Note: the PDK is modified. The flow below ran on ASAP7 with modified .lib files, in which the cells' delays, pin capacitances and power were randomly rescaled. The results are therefore not those of the original ASAP7. The other PDK files (.lef, .gds, wire RC) are unchanged.

[src/rtl/fifo_param_buffer.sv]
`default_nettype none
// ============================================================================
// Module      : fifo_param_buffer
// Description : Synchronous single-clock FIFO with registered read data,
//               occupancy count, almost-full/empty thresholds and sticky
//               overflow/underflow flags.
// Revision    : 1.0 - initial release
// ============================================================================
module fifo_param_buffer #(
    parameter int DATA_WIDTH = 32,
    parameter int DEPTH      = 16,
    parameter int AF_LEVEL   = DEPTH - 2,
    parameter int AE_LEVEL   = 2
) (
    input  logic                    Clk,
    input  logic                    Rst,
    input  logic                    EN,
    input  logic                    CLR,
    input  logic                    WR,
    input  logic [DATA_WIDTH-1:0]   dataIn,
    input  logic                    RD,
    output logic [DATA_WIDTH-1:0]   dataOut,
    output logic                    EMPTY,
    output logic                    FULL,
    output logic                    ALMOST_EMPTY,
    output logic                    ALMOST_FULL,
    output logic [$clog2(DEPTH):0]  COUNT,
    output logic                    OVERFLOW,
    output logic                    UNDERFLOW
);

    localparam int c_ADDR_W = $clog2(DEPTH);
    localparam int c_CNT_W  = c_ADDR_W + 1;

    logic [DATA_WIDTH-1:0] r_mem [DEPTH];
    logic [c_ADDR_W-1:0]   r_wr_ptr;
    logic [c_ADDR_W-1:0]   r_rd_ptr;
    logic [c_CNT_W-1:0]    r_count;
    logic [DATA_WIDTH-1:0] r_data_out;
    logic                  r_overflow;
    logic                  r_underflow;

    logic w_empty;
    logic w_full;
    logic w_rd_ok;
    logic w_wr_ok;

    // Status flags come straight off the count register, no extra pipeline.
    assign w_empty = (r_count == '0);
    assign w_full  = (r_count == c_CNT_W'(DEPTH));

    // A full FIFO still takes a write when a read frees a slot in the same cycle.
    assign w_rd_ok = EN & RD & ~w_empty & ~CLR;
    assign w_wr_ok = EN & WR & ~CLR & (~w_full | w_rd_ok);

    assign EMPTY        = w_empty;
    assign FULL         = w_full;
    assign ALMOST_EMPTY = (r_count <= c_CNT_W'(AE_LEVEL));
    assign ALMOST_FULL  = (r_count >= c_CNT_W'(AF_LEVEL));
    assign COUNT        = r_count;
    assign dataOut      = r_data_out;
    assign OVERFLOW     = r_overflow;
    assign UNDERFLOW    = r_underflow;

    // Storage is deliberately not reset; the zeroed count hides stale entries.
    always_ff @(posedge Clk) begin
        if (w_wr_ok) begin
            r_mem[r_wr_ptr] <= dataIn;
        end
    end

    always_ff @(posedge Clk or negedge Rst) begin
        if (!Rst) begin
            r_wr_ptr    <= '0;
            r_rd_ptr    <= '0;
            r_count     <= '0;
            r_data_out  <= '0;
            r_overflow  <= 1'b0;
            r_underflow <= 1'b0;
        end else if (EN) begin
            if (CLR) begin
                r_wr_ptr    <= '0;
                r_rd_ptr    <= '0;
                r_count     <= '0;
                r_data_out  <= '0;
                r_overflow  <= 1'b0;
                r_underflow <= 1'b0;
            end else begin
                if (w_wr_ok) begin
                    r_wr_ptr <= r_wr_ptr + c_ADDR_W'(1);
                end
                if (w_rd_ok) begin
                    r_data_out <= r_mem[r_rd_ptr];
                    r_rd_ptr   <= r_rd_ptr + c_ADDR_W'(1);
                end
                case ({w_wr_ok, w_rd_ok})
                    2'b10:   r_count <= r_count + c_CNT_W'(1);
                    2'b01:   r_count <= r_count - c_CNT_W'(1);
                    default: r_count <= r_count;
                endcase
                if (WR && !w_wr_ok) begin
                    r_overflow <= 1'b1;
                end
                if (RD && w_empty) begin
                    r_underflow <= 1'b1;
                end
            end
        end
    end

endmodule
`default_nettype wire

[config.mk]
export PLATFORM = asap7
export DESIGN_NAME = fifo_param_buffer
export DESIGN_NICKNAME = d
export VERILOG_FILES = /design/src/rtl/fifo_param_buffer.sv
export SDC_FILE = /design/constraint.sdc
export NUM_CORES = 1
export LEC_CHECK = 0
export ABC_AREA = 1
export BUFFER_PORTS_ARGS = -buffer_cell BUFx2_ASAP7_75t_R
export CORE_ASPECT_RATIO = 1.1
export CORE_MARGIN = 1
export CORE_UTILIZATION = 55
export CORNER = WC
export CTS_BUF_LIST = BUFx8_ASAP7_75t_R
export DETAILED_ROUTE_END_ITERATION = 10
export HOLD_SLACK_MARGIN = 5.0
export PLACE_DENSITY_LB_ADDON = 0.25
export SETUP_SLACK_MARGIN = 2.0
export SYNTH_ARGS = -nofsm -noshare
export SYNTH_HDL_FRONTEND = slang
export SYNTH_SLANG_ARGS = --single-unit
export WC_NLDM_LIB_FILES = /design/modified/asap7sc7p5t_AO_RVT_SS_nldm_211120.lib /design/modified/asap7sc7p5t_INVBUF_RVT_SS_nldm_220122.lib /design/modified/asap7sc7p5t_OA_RVT_SS_nldm_211120.lib /design/modified/asap7sc7p5t_SIMPLE_RVT_SS_nldm_211120.lib /design/modified/asap7sc7p5t_SEQ_RVT_SS_nldm_220123.lib
[constraint.sdc]
# times in ps, capacitances in fF
create_clock -name Clk -period 1660 [get_ports Clk]
set_input_delay 249 -clock Clk [delete_from_list [all_inputs] [get_ports Clk]]
set_output_delay 249 -clock Clk [all_outputs]
set_load 2 [all_outputs]
[asap7_excerpts/config.mk]
# Some lines of asap7/config.mk
# A value set with ?= is a default, which the design's own settings replace.
export DONT_USE_CELLS          = *x1p*_ASAP7* *xp*_ASAP7*
export DONT_USE_CELLS          += SDF* ICG*
export MIN_ROUTING_LAYER       ?= M2
export MIN_CLK_ROUTING_LAYER   ?= M4
export MAX_ROUTING_LAYER       ?= M7
[asap7_excerpts/tech.lef]
# Some lines of asap7/lef/asap7_tech_1x_201209.lef
LAYER M1
  TYPE ROUTING ;
  DIRECTION VERTICAL ;
  PITCH 0.036 ;
  WIDTH 0.018 ;
END M1
LAYER M2
  TYPE ROUTING ;
  DIRECTION HORIZONTAL ;
  WIDTH 0.018 ;
  PITCH 0.045 0.036 ;
END M2
LAYER M3
  TYPE ROUTING ;
  DIRECTION VERTICAL ;
  PITCH 0.036 ;
  WIDTH 0.018 ;
END M3
LAYER M4
  TYPE ROUTING ;
  DIRECTION HORIZONTAL ;
  PITCH 0.048 ;
  WIDTH 0.024 ;
END M4
LAYER M5
  TYPE ROUTING ;
  DIRECTION VERTICAL ;
  PITCH 0.048 ;
  WIDTH 0.024 ;
END M5
LAYER M6
  TYPE ROUTING ;
  DIRECTION HORIZONTAL ;
  PITCH 0.064 ;
  WIDTH 0.032 ;
END M6
LAYER M7
  TYPE ROUTING ;
  DIRECTION VERTICAL ;
  PITCH 0.064 ;
  WIDTH 0.032 ;
  TYPE ROUTING ;
  DIRECTION VERTICAL ;
END M7
# Some lines of asap7/lef/asap7sc7p5t_28_R_1x_220121a.lef
SITE asap7sc7p5t
  CLASS CORE ;
  SIZE 0.054 BY 0.270 ;
END asap7sc7p5t
[asap7_excerpts/setRC.tcl]
# Some lines of asap7/setRC.tcl
# Resistance in kohm and capacitance in fF, per um of wire. Final timing uses extracted values instead.
set_layer_rc -layer M2 -resistance 4.62311E-02 -capacitance 1.84542E-01
set_layer_rc -layer M3 -resistance 3.63251E-02 -capacitance 1.53955E-01
set_layer_rc -layer M4 -resistance 2.03083E-02 -capacitance 1.89434E-01
set_layer_rc -layer M5 -resistance 1.93005E-02 -capacitance 1.71593E-01
set_layer_rc -layer M6 -resistance 1.18619E-02 -capacitance 1.76146E-01
set_layer_rc -layer M7 -resistance 1.25311E-02 -capacitance 1.47030E-01
set_wire_rc -signal -resistance 3.23151E-02 -capacitance 1.73323E-01
set_wire_rc -clock -resistance 5.13971E-02 -capacitance 1.44549E-01
[asap7_excerpts/modified/cells.lib]
/* modified .lib (not the original values) */
/* Excerpt of the modified library that the flow read. Cells: for some kinds of gate, the type with
   the most instances after synthesis (run 1). It also covers part of the worst setup path after
   layout (run 1). Delay tables are given for some arcs of that path, cut to the rows and columns
   near its slews and loads. The other tables are samples, cut to their first index points. Units
   and nominal conditions, the same in each file, are given once. Other cells, attributes and tables
   are omitted. */
/* /design/modified/asap7sc7p5t_AO_RVT_SS_nldm_211120.lib (modified) */
library (asap7sc7p5t_AO_RVT_SS_nldm_211120) {
  delay_model : table_lookup;
  capacitive_load_unit (1,ff);
  leakage_power_unit : "1pW";
  time_unit : "1ps";
  voltage_unit : "1V";
  nom_voltage : 0.63;
  lu_table_template (delay_template_7x7_x1) {
    variable_1 : input_net_transition;
    variable_2 : total_output_net_capacitance;
  }
  power_lut_template (power_template_7x7_x1) {
    variable_1 : input_transition_time;
    variable_2 : total_output_net_capacitance;
  }
  cell (AO21x1_ASAP7_75t_R) {
    area : 0.08748;
    leakage_power () {
      value : 813.741;
    }
    pin (Y) {
      direction : output;
      function : "(A1 * A2) + (B)";
      timing () {
        related_pin : "A1";
        timing_sense : positive_unate;
        timing_type : combinational;
        cell_fall (delay_template_7x7_x1) {
          index_1 ("80, 160, 320");
          index_2 ("0.72, 1.44");
          values ( \
            "71.2563, 78.343", \
            "88.5452, 96.0832", \
            "111.847, 120.008" \
          );
        }
      }
      internal_power () {
        related_pin : "B";
        when : "(!A1 * !A2)";
        rise_power (power_template_7x7_x1) {
          index_1 ("5, 10, 20");
          index_2 ("0.72, 1.44");
          values ( \
            "0.0487148, 0.0503128", \
            "0.0473037, 0.0489636", \
            "0.0447092, 0.0461779" \
          );
        }
      }
    }
    pin (A1) {
      direction : input;
      capacitance : 0.41675;
    }
    pin (A2) {
      direction : input;
      capacitance : 0.427884;
    }
    pin (B) {
      direction : input;
      capacitance : 0.428604;
    }
  }
}
/* /design/modified/asap7sc7p5t_INVBUF_RVT_SS_nldm_220122.lib (modified) */
library (asap7sc7p5t_INVBUF_RVT_SS_nldm_211120) {
  lu_table_template (delay_template_7x7_x1) {
    variable_1 : input_net_transition;
    variable_2 : total_output_net_capacitance;
  }
  cell (BUFx2_ASAP7_75t_R) {
    area : 0.0729;
    leakage_power () {
      value : 810.937;
    }
    pin (Y) {
      direction : output;
      function : "A";
    }
    pin (A) {
      direction : input;
      capacitance : 0.491305;
    }
  }
  cell (BUFx6f_ASAP7_75t_R) {
    area : 0.1458;
    pin (Y) {
      direction : output;
      function : "A";
      timing () {
        related_pin : "A";
        timing_sense : positive_unate;
        timing_type : combinational;
        cell_rise (delay_template_7x7_x1) {
          index_1 ("160, 320");
          index_2 ("23.04, 46.08, 92.16, 184.32");
          values ( \
            "100.515, 132.224, 195.19, 321.146", \
            "124.336, 155.788, 218.672, 345.343" \
          );
        }
      }
    }
    pin (A) {
      direction : input;
      capacitance : 1.08566;
    }
  }
  cell (INVx1_ASAP7_75t_R) {
    area : 0.04374;
    leakage_power () {
      value : 388.937;
    }
    pin (Y) {
      direction : output;
      function : "!A";
      timing () {
        related_pin : "A";
        timing_sense : negative_unate;
        timing_type : combinational;
        cell_rise (delay_template_7x7_x1) {
          index_1 ("5, 10, 20");
          index_2 ("0.72, 1.44");
          values ( \
            "8.74371, 12.8685", \
            "10.3008, 14.4541", \
            "13.3848, 17.6253" \
          );
        }
      }
    }
    pin (A) {
      direction : input;
      capacitance : 0.503526;
    }
  }
}
/* /design/modified/asap7sc7p5t_OA_RVT_SS_nldm_211120.lib (modified) */
library (asap7sc7p5t_OA_RVT_SS_nldm_211120) {
  lu_table_template (delay_template_7x7_x1) {
    variable_1 : input_net_transition;
    variable_2 : total_output_net_capacitance;
  }
  cell (OA21x2_ASAP7_75t_R) {
    area : 0.10206;
    leakage_power () {
      value : 1447.49;
    }
    pin (Y) {
      direction : output;
      function : "(A1 * B) + (A2 * B)";
      timing () {
        related_pin : "A1";
        timing_sense : positive_unate;
        timing_type : combinational;
        cell_rise (delay_template_7x7_x1) {
          index_1 ("5, 10");
          index_2 ("1.44, 2.88, 5.76");
          values ( \
            "44.0881, 52.5593, 67.3448", \
            "46.3235, 54.8064, 69.5967" \
          );
        }
      }
    }
    pin (A1) {
      direction : input;
      capacitance : 0.502745;
    }
    pin (A2) {
      direction : input;
      capacitance : 0.532066;
    }
    pin (B) {
      direction : input;
      capacitance : 0.520976;
    }
  }
}
/* /design/modified/asap7sc7p5t_SIMPLE_RVT_SS_nldm_211120.lib (modified) */
library (asap7sc7p5t_SIMPLE_RVT_SS_nldm_211120) {
  lu_table_template (delay_template_7x7_x1) {
    variable_1 : input_net_transition;
    variable_2 : total_output_net_capacitance;
  }
  power_lut_template (power_template_7x7_x1) {
    variable_1 : input_transition_time;
    variable_2 : total_output_net_capacitance;
  }
  cell (AND2x2_ASAP7_75t_R) {
    area : 0.08748;
    leakage_power () {
      value : 948.553;
    }
    pin (Y) {
      direction : output;
      function : "(A * B)";
      timing () {
        related_pin : "A";
        timing_sense : positive_unate;
        timing_type : combinational;
        cell_rise (delay_template_7x7_x1) {
          index_1 ("5, 10");
          index_2 ("1.44, 2.88");
          values ( \
            "35.4145, 42.5155", \
            "37.1991, 44.2966" \
          );
        }
      }
    }
    pin (A) {
      direction : input;
      capacitance : 0.460921;
    }
    pin (B) {
      direction : input;
      capacitance : 0.5051;
    }
  }
  cell (FAx1_ASAP7_75t_R) {
    area : 0.20412;
    leakage_power () {
      value : 1293.33;
    }
    pin (CON) {
      direction : output;
      function : "(!A * !B) + (!A * !CI) + (!B * !CI)";
      timing () {
        related_pin : "A";
        timing_sense : negative_unate;
        timing_type : combinational;
        cell_rise (delay_template_7x7_x1) {
          index_1 ("5, 10");
          index_2 ("0.72, 1.44, 2.88");
          values ( \
            "24.3802, 32.1797, 47.6477", \
            "25.8044, 33.6277, 49.1327" \
          );
        }
      }
    }
    pin (SN) {
      direction : output;
      function : "(A * B * !CI) + (A * !B * CI) + (!A * B * CI) + (!A * !B * !CI)";
    }
    pin (A) {
      direction : input;
      capacitance : 1.68142;
    }
    pin (B) {
      direction : input;
      capacitance : 1.83977;
    }
    pin (CI) {
      direction : input;
      capacitance : 1.3961;
    }
  }
  cell (NAND2x1_ASAP7_75t_R) {
    area : 0.08748;
    leakage_power () {
      value : 520.149;
    }
    pin (Y) {
      direction : output;
      function : "(!A) + (!B)";
      internal_power () {
        related_pin : "B";
        rise_power (power_template_7x7_x1) {
          index_1 ("5, 10");
          index_2 ("0.72, 1.44");
          values ( \
            "0.109932, 0.113371", \
            "0.105417, 0.109723" \
          );
        }
      }
    }
    pin (A) {
      direction : input;
      capacitance : 0.943397;
    }
    pin (B) {
      direction : input;
      capacitance : 0.942933;
    }
  }
  cell (NAND3x1_ASAP7_75t_R) {
    area : 0.16038;
    pin (Y) {
      direction : output;
      function : "(!A) + (!B) + (!C)";
      timing () {
        related_pin : "A";
        timing_sense : negative_unate;
        timing_type : combinational;
        cell_rise (delay_template_7x7_x1) {
          index_1 ("20, 40");
          index_2 ("0.72, 1.44, 2.88");
          values ( \
            "21.8597, 27.4373, 38.414", \
            "28.7814, 35.4537, 46.4377" \
          );
        }
      }
    }
    pin (A) {
      direction : input;
      capacitance : 1.22941;
    }
    pin (B) {
      direction : input;
      capacitance : 1.19453;
    }
    pin (C) {
      direction : input;
      capacitance : 1.14167;
    }
  }
  cell (NOR2x1_ASAP7_75t_R) {
    area : 0.08748;
    leakage_power () {
      value : 581.588;
    }
    pin (Y) {
      direction : output;
      function : "(!A * !B)";
      timing () {
        related_pin : "A";
        timing_sense : negative_unate;
        timing_type : combinational;
        cell_fall (delay_template_7x7_x1) {
          index_1 ("80, 160, 320");
          index_2 ("2.88, 5.76, 11.52");
          values ( \
            "62.9713, 83.8683, 119.484", \
            "87.7032, 116.061, 159.209", \
            "122.163, 161.517, 221.473" \
          );
        }
      }
    }
    pin (A) {
      direction : input;
      capacitance : 1.10944;
    }
    pin (B) {
      direction : input;
      capacitance : 1.12767;
    }
  }
  cell (OR3x1_ASAP7_75t_R) {
    area : 0.08748;
    leakage_power () {
      value : 865.253;
    }
    pin (Y) {
      direction : output;
      function : "(A) + (B) + (C)";
      timing () {
        related_pin : "B";
        timing_sense : positive_unate;
        timing_type : combinational;
        cell_fall (delay_template_7x7_x1) {
          index_1 ("20, 40, 80");
          index_2 ("0.72, 1.44");
          values ( \
            "36.9517, 41.4229", \
            "40.4772, 44.9602", \
            "46.5511, 51.2143" \
          );
        }
      }
    }
    pin (A) {
      direction : input;
      capacitance : 0.455819;
    }
    pin (B) {
      direction : input;
      capacitance : 0.424049;
    }
    pin (C) {
      direction : input;
      capacitance : 0.424482;
    }
  }
  cell (TIEHIx1_ASAP7_75t_R) {
    area : 0.04374;
    leakage_power () {
      value : 0.54169;
    }
    pin (H) {
      direction : output;
      function : "1";
    }
  }
  cell (XOR2x2_ASAP7_75t_R) {
    area : 0.16038;
    leakage_power () {
      value : 2731.97;
    }
    pin (Y) {
      direction : output;
      function : "(A * !B) + (!A * B)";
      timing () {
        related_pin : "A";
        timing_sense : positive_unate;
        timing_type : combinational;
        when : "!B";
        cell_rise (delay_template_7x7_x1) {
          index_1 ("5, 10, 20");
          index_2 ("1.44, 2.88, 5.76");
          values ( \
            "46.0032, 54.5061, 69.1567", \
            "48.0316, 56.5164, 71.1566", \
            "51.526, 60.0105, 74.6271" \
          );
        }
      }
    }
    pin (A) {
      direction : input;
      capacitance : 0.872673;
    }
    pin (B) {
      direction : input;
      capacitance : 0.928191;
    }
  }
}
/* /design/modified/asap7sc7p5t_SEQ_RVT_SS_nldm_220123.lib (modified) */
library (asap7sc7p5t_SEQ_RVT_SS_nldm_220123) {
  lu_table_template (delay_template_7x7) {
    variable_1 : input_net_transition;
    variable_2 : total_output_net_capacitance;
  }
  power_lut_template (passive_power_template_7x1) {
    variable_1 : input_transition_time;
  }
  cell (DFFASRHQNx1_ASAP7_75t_R) {
    area : 0.37908;
    pin (QN) {
      direction : output;
      function : "IQN";
      timing () {
        related_pin : "CLK";
        timing_sense : non_unate;
        timing_type : rising_edge;
        cell_rise (delay_template_7x7) {
          index_1 ("20, 40");
          index_2 ("11.52, 23.04");
          values ( \
            "142.429, 207.026", \
            "148.509, 213.181" \
          );
        }
      }
    }
    pin (CLK) {
      direction : input;
      capacitance : 0.425302;
    }
    pin (D) {
      direction : input;
      capacitance : 0.517255;
    }
    pin (RESETN) {
      direction : input;
      capacitance : 0.689944;
    }
    pin (SETN) {
      direction : input;
      capacitance : 1.00588;
    }
    ff (IQN,IQNN) {
      clear : "!SETN";
      clocked_on : "CLK";
      next_state : "!D";
      preset : "!RESETN";
    }
  }
  cell (DFFHQNx1_ASAP7_75t_R) {
    area : 0.2916;
    leakage_power () {
      value : 1290.78;
    }
    pin (QN) {
      direction : output;
      function : "IQN";
    }
    pin (CLK) {
      direction : input;
      capacitance : 0.437705;
      internal_power () {
        when : "(!D * !QN)";
        fall_power (passive_power_template_7x1) {
          index_1 ("5, 10");
          values ( \
            "0.28432, 0.282995" \
          );
        }
      }
    }
    pin (D) {
      direction : input;
      capacitance : 0.514231;
    }
    ff (IQN,IQNN) {
      clocked_on : "CLK";
      next_state : "!D";
    }
  }
}
The following results are with the modified .lib, not the original.
# --- Cells and area after synthesis (run 1), for the excerpt's cell types ---
synth_cells_by_type:
  columns: ["cell_type", "count", "total_area_um2"]
  rows:
  - ["NAND2x1", 576, 50.388]
  - ["DFFHQNx1", 512, 149.299]
  - ["BUFx2", 410, 29.889]
  - ["AO21x1", 386, 33.767]
  - ["INVx1", 359, 15.703]
  - ["OR3x1", 254, 22.220]
  - ["OA21x2", 229, 23.372]
  - ["AND2x2", 171, 14.959]
  - ["NOR2x1", 136, 11.897]
  - ["NAND3x1", 63, 10.104]
  - ["DFFASRHQNx1", 47, 17.817]
  - ["BUFx6f", 14, 2.041]
  - ["XOR2x2", 3, 0.481]
  - ["FAx1", 2, 0.408]
  - ["TIEHIx1", 1, 0.044]
  - ["other types (21)", 422, 46.685]
  - ["total", 3585, 429.075]

# --- Worst setup path after layout (run 1), arc by arc ---
# With extracted wires. A load is pins plus wire; the timer also models wire resistance, so a delay can differ from the table's value at that load.
layout_launch:
  path_kind: "register -> register"
  launch_clock_arrival_ps: 168.6
layout_path_arcs:
  columns: ["cell_type", "pins", "edge_in_out", "wire_delay_in_ps", "input_slew_ps", "fanout", "output_load_fF", "arc_delay_ps", "t_out_ps"]
  rows:
  - ["DFFASRHQNx1", "CLK to QN", "rise to rise", 0.0, 25.6, 17, 16.77, 169.8, 338.3]
  - ["BUFx6f", "A to Y", "rise to rise", 7.4, 233.2, 74, 57.76, 151.5, 497.3]
  - ["NOR2x1", "A to Y", "rise to fall", 3.8, 201.8, 7, 6.04, 129.6, 630.6]
  - ["BUFx3", "A to Y", "fall to fall", 1.8, 141.3, 17, 17.33, 108.5, 740.9]
  - ["AO21x1", "A1 to Y", "fall to fall", 5.5, 95.1, 1, 0.50, 72.3, 818.8]
  - ["OR3x1", "B to Y", "fall to fall", 0.0, 26.2, 1, 1.32, 41.7, 860.5]
  - ["NAND3x1", "A to Y", "fall to rise", 0.1, 21.6, 1, 0.95, 24.2, 884.8]
  - ["AOI21x1", "A2 to Y", "rise to fall", 0.1, 65.7, 1, 3.60, 55.6, 940.5]
  - ["OR2x2", "B to Y", "fall to fall", 1.7, 117.1, 1, 0.55, 46.6, 988.8]
layout_path_end:
  t_arrival_ps: 988.8
  required_ps: 1816.7
  path_slack_ps: 827.9

The following results are with the modified .lib, not the original.
==> impl_metrics.yaml, run 1 <==
power_and_ir_drop:
  combPwrFrac_pct: 33.8
  seqPwrFrac_pct: 35.7
  internal_power_w: 0.0004908
  clkPwrFrac_pct: 30.5
  irDropWorstVdd_mv: 0.9839
  pwr_density_cell_mw_per_mm2: 1912
  p_sw_w: 0.0003003
  switching_share_pct: 37.84
  power.leakage_nw: 2514
layout:
  layout_common_cells: "NAND2x1 (576), DFFHQNx1 (512), INVx1 (387), AO21x1 (386), OR3x1 (254)"
  area_growth_pct: -3.286
  antennaDiodeCount: 0
  nNetsFinal: 3294
  drive_gt1_share_pct: 20.70
  instances_no_fill: 3580
  final_common_cell: "NAND2x1"
route:
  firstDrtPassIters: 6
  m4_length_um: 885
  drtIter0Drc: 538
  wl_m2_um: 3494
  finalWirelength_um: 9045
  wl_per_cell_um: 2.527
  vias_per_cell: 7.566
  dr_total_vias: 27086
  wl_m3_um: 4476
  drc_errors: 0
  ant_nets: 0
clocking:
  ctsHtreeMaxLevel: 3
  clk_path_buf_depth: 3
  cts_resized: 0
  clk_pin_slew_ps: 26
  post-cts-setup-buffer-count: 0
  cts_num_sinks: 559
  cts_buffers: 71
  root_buffer: "BUFx8"
  clock_latency_ps: 169
  postCtsHoldBufs: 0
  cts_tree: "built"
timing:
  fin_crit_sh_pct: 50.13
  rsz0062_at_grt: "false"
  hold_viol: 0
  fin_setup_tns_ps: 0
  worst_pin_slew_ps: 267.3
  slew_violations: 0
  skew_ps: 12.54
  slew_headroom_pct: 16.46
  fmax_mhz: 1202
  setup_viol: 0
  period_minus_slack_ps: 832.1
min_path:
  hp-start: "r_wr_ptr[3]"
  hold_class: "flop to flop"
  min_path_cells: 1
  hold_end: "r_wr_ptr[3]"
grt:
  grt_pass1_vias: 24474
  grtUsageTotal_pct: 11.94
  grt-ovfl-total: 0
  grt_pass1_wl_um: 13560
  grt_max_degree: 75
place:
  dp_cells: 3452
  post-dp-hpwl_um: 5255
  gp_congestion: 0.5646
  port_buffers: 80
yosys:
  synth_cell_types: 36
  syn_area_per_cell_um2: 0.1197
  syn_area_um2: 429.1
  ys_seq_area_share_pct: 38.95
  synth-adder-area-share_pct: 0.09514
  synth_xor_area_share_pct: 0.1495
  async_flop_share_pct: 8.408
  synth_comb_area_leader: "simple AND/OR/NAND/NOR gates"
  synth-seq-cells: 559
  yosysWarnings: 1
  synthFlopType: "DFFHQNx1"
  syn_inst: 3585
  yosys.area_share.simple_pct: 28.83
  synth-compound-area-share_pct: 16.02
setup_path:
  max_stage_delay_ps: 170
  worst_setup_path_start_kind: "flop"
  crit_required_ps: 1817
  ff2ff_path_depth: 8
  arrival_ps: 989
  r2r_slack_ps: 828
  crit_slowest_cell: "DFFASRHQNx1"
  end_kind: "flop"
  reg2reg_from: "r_rd_ptr[1]"
  crit_chain: "BUFx6f, NOR2x1, BUFx3, AO21x1, OR3x1, NAND3x1, AOI21x1, OR2x2"
  crit_family: "buffers and inverters"
  path_class: "flop to flop"
  reg2reg_to: "dataOut[28]"
  crit_fanout: 74
  path_buf_inv: 2
die:
  dieHeight_um: 31.29
  die_w_um: 28.63
  core_area_um2: 774.7
  rows: 108
  initial_core_util_pct: 55.38
  dieArea_um2: 896.0
  pin_count: 81
outcome:
  status: "finished clean"
flow_run:
  maxCapViolCount: 0
-- power groups by stage --
stage | Sequential, W | Clock [W] | Combinational, W
floorplan | 0.000285 | 0 | 0.000261
global placement | 0.000290 | 0 | 0.000264
detailed placement | 0.000290 | 0 | 0.000267
CTS | 0.000283 | 0.000243 | 0.000268
global route | 0.000286 | 0.000254 | 0.000283
finish | 0.000283 | 0.000242 | 0.000268
-- worst max path at each step --
stage | start | end | slack, ps | cells past startpoint
after floorplan | EN | COUNT[3] | 838 | 15
after global placement | EN | r_mem[7][4] | 775 | 12
after detailed placement | EN | r_mem[7][6] | 764 | 12
after CTS | r_rd_ptr[1] | dataOut[26] | 840 | 8
after global routing | r_rd_ptr[1] | dataOut[23] | 805 | 8
final | r_rd_ptr[1] | dataOut[28] | 828 | 8
-- synth_stat cells, types with 3 or more instances --
library cell,number,share of area [%]
AND3x1,118,2.4
DFFASRHQNx1,47,4.2
OR2x2,35,0.71
OA21x2,229,5.4
INVx1,359,3.7
INVx2,8,0.11
BUFx12f,32,2.0
OAI21x1,7,0.19
AOI211x1,11,0.45
NOR2x1,136,2.8
AO21x1,386,7.9
AND2x2,171,3.5
AOI21x1,74,2.0
BUFx2,410,7.0
NAND3x1,63,2.4
BUFx4f,20,0.54
INVx4,3,0.061
BUFx6f,14,0.48
OR3x1,254,5.2
XOR2x2,3,0.11
INVx3,3,0.051
DFFHQNx1,512,35
NAND2x1,576,12
BUFx5,3,0.082
BUFx3,96,2.0
-- final cells by class --
cell class / count / area [um^2]
sequential: 559 / 167.1
tap: 271 / 7.902
fill: 4058 / 359.7
timing repair buffer: 127 / 10.83
multi-input combinational: 2074 / 193.5
tie: 47 / 2.056
clock inverter: 47 / 2.464
clock buffer: 81 / 14.17
inverter: 374 / 16.93
-- state kept, by name, indices dropped and copies added (netlist names) --
register and cells:
r_rd_ptr 4, UNDERFLOW 1, COUNT 5, OVERFLOW 1, dataOut 32, r_mem 512
r_wr_ptr 4
-- logic make-up after synthesis --
logic type | Yosys count
DFF | 559
xor gates and xnor gates | 4
AOI/OAI and AO/OA | 709
other | 1
buffers and inverters | 951
adders and majority gates | 2
and+or+nand+nor | 1359
-- routing by layer --
metal / share of wire [%] / vias to the layer above / global-route usage, %
M1: - / 10308 / -
M2: 39 / 15049 / 28.40
M3: 49 / 1561 / 25.09
M4: 9.8 / 168 / 2.405
M5: 2.1 / 0 / 1.964
M6: 0 / 0 / 0
M7: 0 / - / 0
-- metrics by stage --
stage	power [W]	instance area [um^2]	util [%]	setup slack [ps]	hold slack (ps)
5_1_grt	0.0008231	415.0	53.56	804.8	103.1
2_1_floorplan	0.0005452	431.1	-	837.9	92.79
6_report	0.0007936	415.0	53.56	827.9	99.01
4_1_cts	0.0007944	415.0	53.56	840.2	100.6
3_3_place_gp	0.0005541	398.3	51.42	774.8	95.69
3_5_place_dp	0.0005569	398.3	51.42	764.1	98.25
No activity file was read; power rests on OpenSTA's default activity.
==> inputs of run 2 (changes only) <==
--- a/config.mk
+++ b/config.mk
@@ -5,7 +5,7 @@
 export SDC_FILE = /design/constraint.sdc
 export NUM_CORES = 1
 export LEC_CHECK = 0
-export ABC_AREA = 1
+export ABC_AREA = 0
 export BUFFER_PORTS_ARGS = -buffer_cell BUFx2_ASAP7_75t_R
 export CORE_ASPECT_RATIO = 1.1
 export CORE_MARGIN = 1
==> constraint.sdc (replaced) <==
# times in ps, capacitances in fF
create_clock -name Clk -period 720 [get_ports Clk]
set_input_delay 108 -clock Clk [delete_from_list [all_inputs] [get_ports Clk]]
set_output_delay 108 -clock Clk [all_outputs]
set_load 2 [all_outputs]
The following results are with the modified .lib, not the original.
==> run 2 against run 1 <==
  * Via count is 6.4% lower
  * Non-clock buffer count up 34
  * Fmax up 24%
  * Largest cell class unchanged
  * Largest power group unchanged
  * Highest routed layer unchanged
==> impl_metrics.yaml, run 2 <==
place:
  gp_congestion: 0.5521
  postPlaceCellArea_um2: 382.6
  dp_cells: 3188
  port_buffers: 80
  post-dp-hpwl_um: 4636
die:
  rows: 104
  initial_core_util_pct: 55.82
  dieHeight_um: 30.42
  core_area_um2: 723.3
  die_w_um: 27.83
  pin_count: 81
  dieArea_um2: 846.5
layout:
  largest-register: "r_mem"
  utilization_pct: 55.08
  antennaDiodeCount: 0
  layout_common_cells: "NAND2x1 (557), DFFHQNx1 (512), INVx1 (332), OA21x2 (318), AO21x1 (268)"
  largest_reg_flops: 512
  area_growth_pct: -1.318
  drive_gt1_share_pct: 28.97
  design_area_um2: 398.4
  nNetsFinal: 3044
  final_common_cell: "NAND2x1"
  instances_no_fill: 3312
clocking:
  clk_path_buf_depth: 3
  clock_latency_ps: 169
  cts_num_sinks: 559
  root_buffer: "BUFx8"
  cts_tree: "built"
  clk_pin_slew_ps: 26
  cts_buffers: 72
  cts_resized: 0
  ctsHtreeMaxLevel: 3
setup_path:
  crit_chain: "AND5x2, NOR3x1, FAx1, NOR3x1, OA31x2, AOI21x1, OR3x1, AND3x1"
  max_stage_delay_ps: 119
  crit_required_ps: 862
  crit_slowest_cell: "AND5x2"
  path_buf_inv: 0
  path_class: "flop to flop"
  arrival_ps: 814
  worst_setup_path_start_kind: "flop"
  crit_fanout: 8
  end_kind: "flop"
  critical_path.most_common_cell: "NOR3x1"
  crit_family: "simple AND/OR/NAND/NOR gates"
timing:
  setup_viol: 0
  period_minus_slack_ps: 672.2
  slew_violations: 0
  fin_crit_sh_pct: 93.37
  skew_ps: 11.22
  rsz0062_at_grt: "false"
  fin_setup_tns_ps: 0
  worst_pin_slew_ps: 224.4
  hold_viol: 0
  fmax_mhz: 1488
  slew_headroom_pct: 29.88
min_path:
  hold_class: "input port to flop"
route:
  drtIter0Drc: 612
  dr_total_vias: 25340
  finalWirelength_um: 7803
  firstDrtPassIters: 4
  vias_per_cell: 7.651
  drc_errors: 0
  wl_per_cell_um: 2.356
  ant_nets: 0
yosys:
  netlist.area_leader.share_pct: 36.98
  synth-seq-cells: 559
  yosysMostFrequentCell: "NAND2x1"
  synth_largest_area_cell: "DFFHQNx1"
  synth.area.top_cells: "DFFHQNx1 (37%), NAND2x1 (12%), OA21x2 (8.0%)"
  synth_cell_types: 38
  synth_common_cells: "NAND2x1 (557), DFFHQNx1 (512), BUFx2 (344)"
  async_flop_share_pct: 8.408
  synthFlopType: "DFFHQNx1"
  ys_seq_area_share_pct: 41.39
  syn_inst: 3244
  syn_area_per_cell_um2: 0.1245
  yosysWarnings: 1
  syn_area_um2: 403.7
flow_run:
  maxCapViolCount: 0
grt:
  grt_max_degree: 86
  grt_pass1_wl_um: 12080
  grt-ovfl-total: 0
  grtUsageTotal_pct: 10.97
  grt_pass1_vias: 23083
power_and_ir_drop:
  power.leakage_nw: 2384
  irDropWorstVdd_mv: 1.970
  pwr_density_cell_mw_per_mm2: 4167
outcome:
  status: "finished clean"
-- run 2: cell type report --
type,instances,area (um^2)
clock buffers,76,13.30
clock inverters,45,2.333
fillers,3696,324.9
inverters,305,13.41
multi-input cells,1858,177.6
flip-flops and latches,559,167.1
well taps,261,7.611
tie cells,47,2.056
repair buffers,161,14.99
-- run 2: layer usage --
metal | routed length [um] | global-route usage [%] | vias to the layer above | part of all wire, %
M3 | 3767 | 22.20 | 1292 | 48
M1 | - | - | 9799 | -
M7 | 0 | 0 | - | 0
M2 | 3109 | 26.88 | 14100 | 40
M6 | 0 | 0 | 0 | 0
M4 | 769 | 2.559 | 149 | 9.9
M5 | 157 | 1.839 | 0 | 2.0
-- run 2: what timing repair did --
item / CTS / global route
setup buffers: 0 / 0
endpoints found under the hold margin: 20 / 0
hold buffers: 3 / 0
-- run 2: worst register-to-register path, stage by stage, from the launching register on --
cell,delay (ps)
DFFASRHQNx1,119
AND5x2,119
NOR3x1,87
FAx1,75
NOR3x1,56
OA31x2,81
AOI21x1,38
OR3x1,30
AND3x1,44
-- run 2: metrics by stage --
step | hold slack, ps | setup slack [ps] | total power [W]
floorplan | 72.75 | 68.81 | 0.001131
CTS | 15.52 | 45.78 | 0.001663
global route | 25.30 | 14.51 | 0.001722
detailed placement | 76.12 | 7.952 | 0.001140
finish | 24.96 | 47.76 | 0.001660
global placement | 74.92 | 14.75 | 0.001133
-- run 2: where the power goes --
group | total, W | internal [W] | leakage [nW] | switching [W]
combinational | 0.000492 | 0.000229 | 1540 | 0.000262
sequential | 0.000636 | 0.000556 | 723 | 0.0000790
clock | 0.000533 | 0.000282 | 121 | 0.000250
-- run 2: path summary, 6_finish.rpt --
path / start / end / slack (ps) / cells past startpoint
min in group asynchronous: Rst / dataOut[15] / 32 / 3
min reg2reg: r_mem[11][10] / r_mem[11][10] / 76 / 1
max reg2reg: COUNT[4] / COUNT[4] / 48 / 8
max in group asynchronous: Rst / OVERFLOW / 517 / 4
max: COUNT[4] / COUNT[4] / 48 / 8
min: EN / r_wr_ptr[2] / 25 / 2
-- run 2: cell families (layout without fill, tap and decap cells) --
| kind of cell | after synthesis | count (layout) | synth area share [%] |
|---|---|---|---|
| buf+inv | 826 | 587 | 14.61 |
| fa+ha+maj | 2 | 2 | 0.1011 |
| flops | 559 | 559 | 41.39 |
| simple gates | 971 | 971 | 21.27 |
| other cells | 1 | 47 | 0.01083 |
| compound gates | 884 | 884 | 22.57 |
| xor+xnor | 1 | 1 | 0.03973 |
==> inputs of run 3 (changes only) <==
--- a/config.mk
+++ b/config.mk
@@ -14,6 +14,7 @@
 export CTS_BUF_LIST = BUFx8_ASAP7_75t_R
 export DETAILED_ROUTE_END_ITERATION = 10
 export HOLD_SLACK_MARGIN = 5.0
+export MAX_ROUTING_LAYER = M5
 export PLACE_DENSITY_LB_ADDON = 0.25
 export SETUP_SLACK_MARGIN = 2.0
 export SYNTH_ARGS = -nofsm -noshare
The following results are with the modified .lib, not the original.
==> run 3 against run 2 <==
  * Sequential power about the same
  * Fmax decreased by 0.61%
  * Largest cell class unchanged
  * Wire length decreased by 0.14%
  * Flip-flop and latch count unchanged
  * Critical path depth unchanged
  * Highest routed layer unchanged
  * Final cell count increased by 0.24%
  * Cell area increased by 0.29%
  * Critical endpoint unchanged
  * Core utilization increased by 0.16 points
  * Critical path type unchanged
  * Register-to-register slack got worse by 4 ps
  * First-iteration DRC count decreased by 16%
==> impl_metrics.yaml, run 3 (synthesis results as in run 2) <==
die:
  initial_core_util_pct: 55.82
  die_w_um: 27.83
  dieArea_um2: 846.5
  core_area_um2: 723.3
  pin_count: 81
  rows: 104
  dieHeight_um: 30.42
route:
  wl_per_cell_um: 2.347
  top_layer_used: "M5"
  m4_length_um: 745
  ant_nets: 0
  finalWirelength_um: 7792
  dr_total_vias: 25287
  vias_per_cell: 7.617
  firstDrtPassIters: 4
  drc_errors: 0
  wl_m3_um: 3757
  wl_m2_um: 3124
  drtIter0Drc: 517
setup_path:
  arrival_ps: 821
  worst_setup_path_start_kind: "flop"
  crit_chain: "AND5x2, NOR3x1, FAx1, NOR3x1, OA31x2, AOI21x1, OR3x1, AND3x1"
  reg2reg_from: "COUNT[4]"
  path_class: "flop to flop"
  reg2reg_to: "COUNT[4]"
  crit_required_ps: 865
  end_kind: "flop"
  crit_slowest_cell: "DFFASRHQNx1"
  crit_fanout: 8
  r2r_slack_ps: 44
  critical_path.most_common_cell: "NOR3x1"
  crit_family: "simple AND/OR/NAND/NOR gates"
  ff2ff_path_depth: 8
  path_buf_inv: 0
  max_stage_delay_ps: 123
  cp.depth: 8
  critPathLaunch: "COUNT[4]"
timing:
  fin_setup_tns_ps: 0
  slew_headroom_pct: 13.90
  fmax_mhz: 1478
  slew_violations: 0
  period_minus_slack_ps: 676.4
  skew_ps: 11.26
  hold_viol: 0
  setup_viol: 0
  rsz0062_at_grt: "false"
  worst_pin_slew_ps: 275.5
  timing.final.ws_setup_ps: 43.63
  fin_crit_sh_pct: 93.94
layout:
  largest_reg_flops: 512
  largest-register: "r_mem"
  layout_common_cells: "NAND2x1 (557), DFFHQNx1 (512), INVx1 (327), OA21x2 (318), AO21x1 (268)"
  antennaDiodeCount: 0
  final_common_cell: "NAND2x1"
  nNetsFinal: 3043
  utilization_pct: 55.24
  fill_cells: 3705
  drive_gt1_share_pct: 29.32
  area_growth_pct: -1.033
grt:
  grtUsageTotal_pct: 14.21
  grt-ovfl-total: 0
  grt_max_degree: 107
  grt_pass1_wl_um: 12000
  grt_pass1_vias: 22985
min_path:
  hp-start: "EN"
  hold_class: "input port to flop"
  hold_end: "r_wr_ptr[2]"
  min_path_cells: 2
clocking:
  clk_pin_slew_ps: 28
  clock_latency_ps: 169
  ctsHtreeMaxLevel: 3
  cts_buffers: 72
  cts_num_sinks: 559
  cts_resized: 0
  root_buffer: "BUFx8"
  cts_tree: "built"
  clk_path_buf_depth: 3
power_and_ir_drop:
  irDropWorstVdd_mv: 1.623
  p_total_w: 0.001686
  power.leakage_nw: 2392
  pwr_density_cell_mw_per_mm2: 4219
place:
  post-dp-hpwl_um: 4604
  port_buffers: 80
  gp_congestion: 0.5950
  place_ws_ps: 7.608
flow_run:
  maxCapViolCount: 0
outcome:
  status: "finished clean"
-- run 3: cell types whose count changed in the layout (fill, tap and decap cells not counted), sizes merged --
cell  previous run  this run
BUF            237       240
INV            350       355
-- run 3: metrics by stage --
| stage | area, um^2 | std cells | hold slack, ps |
|---|---|---|---|
| floorplan | 405.7 | 3290 | 72.75 |
| global placement | 382.6 | 3187 | 74.87 |
| detailed placement | 382.6 | 3187 | 75.85 |
| CTS | 399.6 | 3320 | 9.521 |
| global route | 399.6 | 3320 | 15.49 |
| finish | 399.6 | 3320 | 20.02 |
-- run 3: cell type report --
type	count	area [um^2]	area share, %
tie	47	2.056	0.5145
inverter	305	13.41	3.357
clock inverter	50	2.697	0.6751
tap	261	7.611	1.905
multi-input combinational	1858	177.6	44.45
clock buffer	80	14.00	3.503
timing repair buffer	160	15.08	3.773
sequential	559	167.1	41.83
-- run 3: what timing repair did --
| action | CTS | global route |
|---|---|---|
| setup buffers | 0 | 0 |
| endpoints found under the hold margin | 20 | 0 |
| hold buffers | 3 | 0 |
-- run 3: power breakdown --
| part | switching (W) | leakage (nW) | internal [W] | total [W] |
|---|---|---|---|---|
| logic | 0.000263 | 1540 | 0.000231 | 0.000496 |
| clock network | 0.000257 | 130 | 0.000298 | 0.000554 |
| registers | 0.0000787 | 723 | 0.000556 | 0.000635 |
-- run 3: worst max-delay path by stage --
stage	end	slack, ps
after global placement	COUNT[4]	17
after detailed placement	COUNT[4]	8
after floorplan	COUNT[4]	69
final	COUNT[4]	44
after global routing	COUNT[4]	12
after CTS	COUNT[4]	43
-- run 3: worst register-to-register path, delay by kind of cell (launching register included) --
family	cells	stage delay, ps
flops	1	123
compound gates	2	121
simple gates	5	338
fa+ha+maj	1	72
-- run 3: metal layers --
layer	vias to the layer above	GRT usage [%]
M1	9805	-
M2	14007	26.83
M3	1320	22.03
M4	155	2.230
M5	0	2.149
M6	0	-
M7	-	-
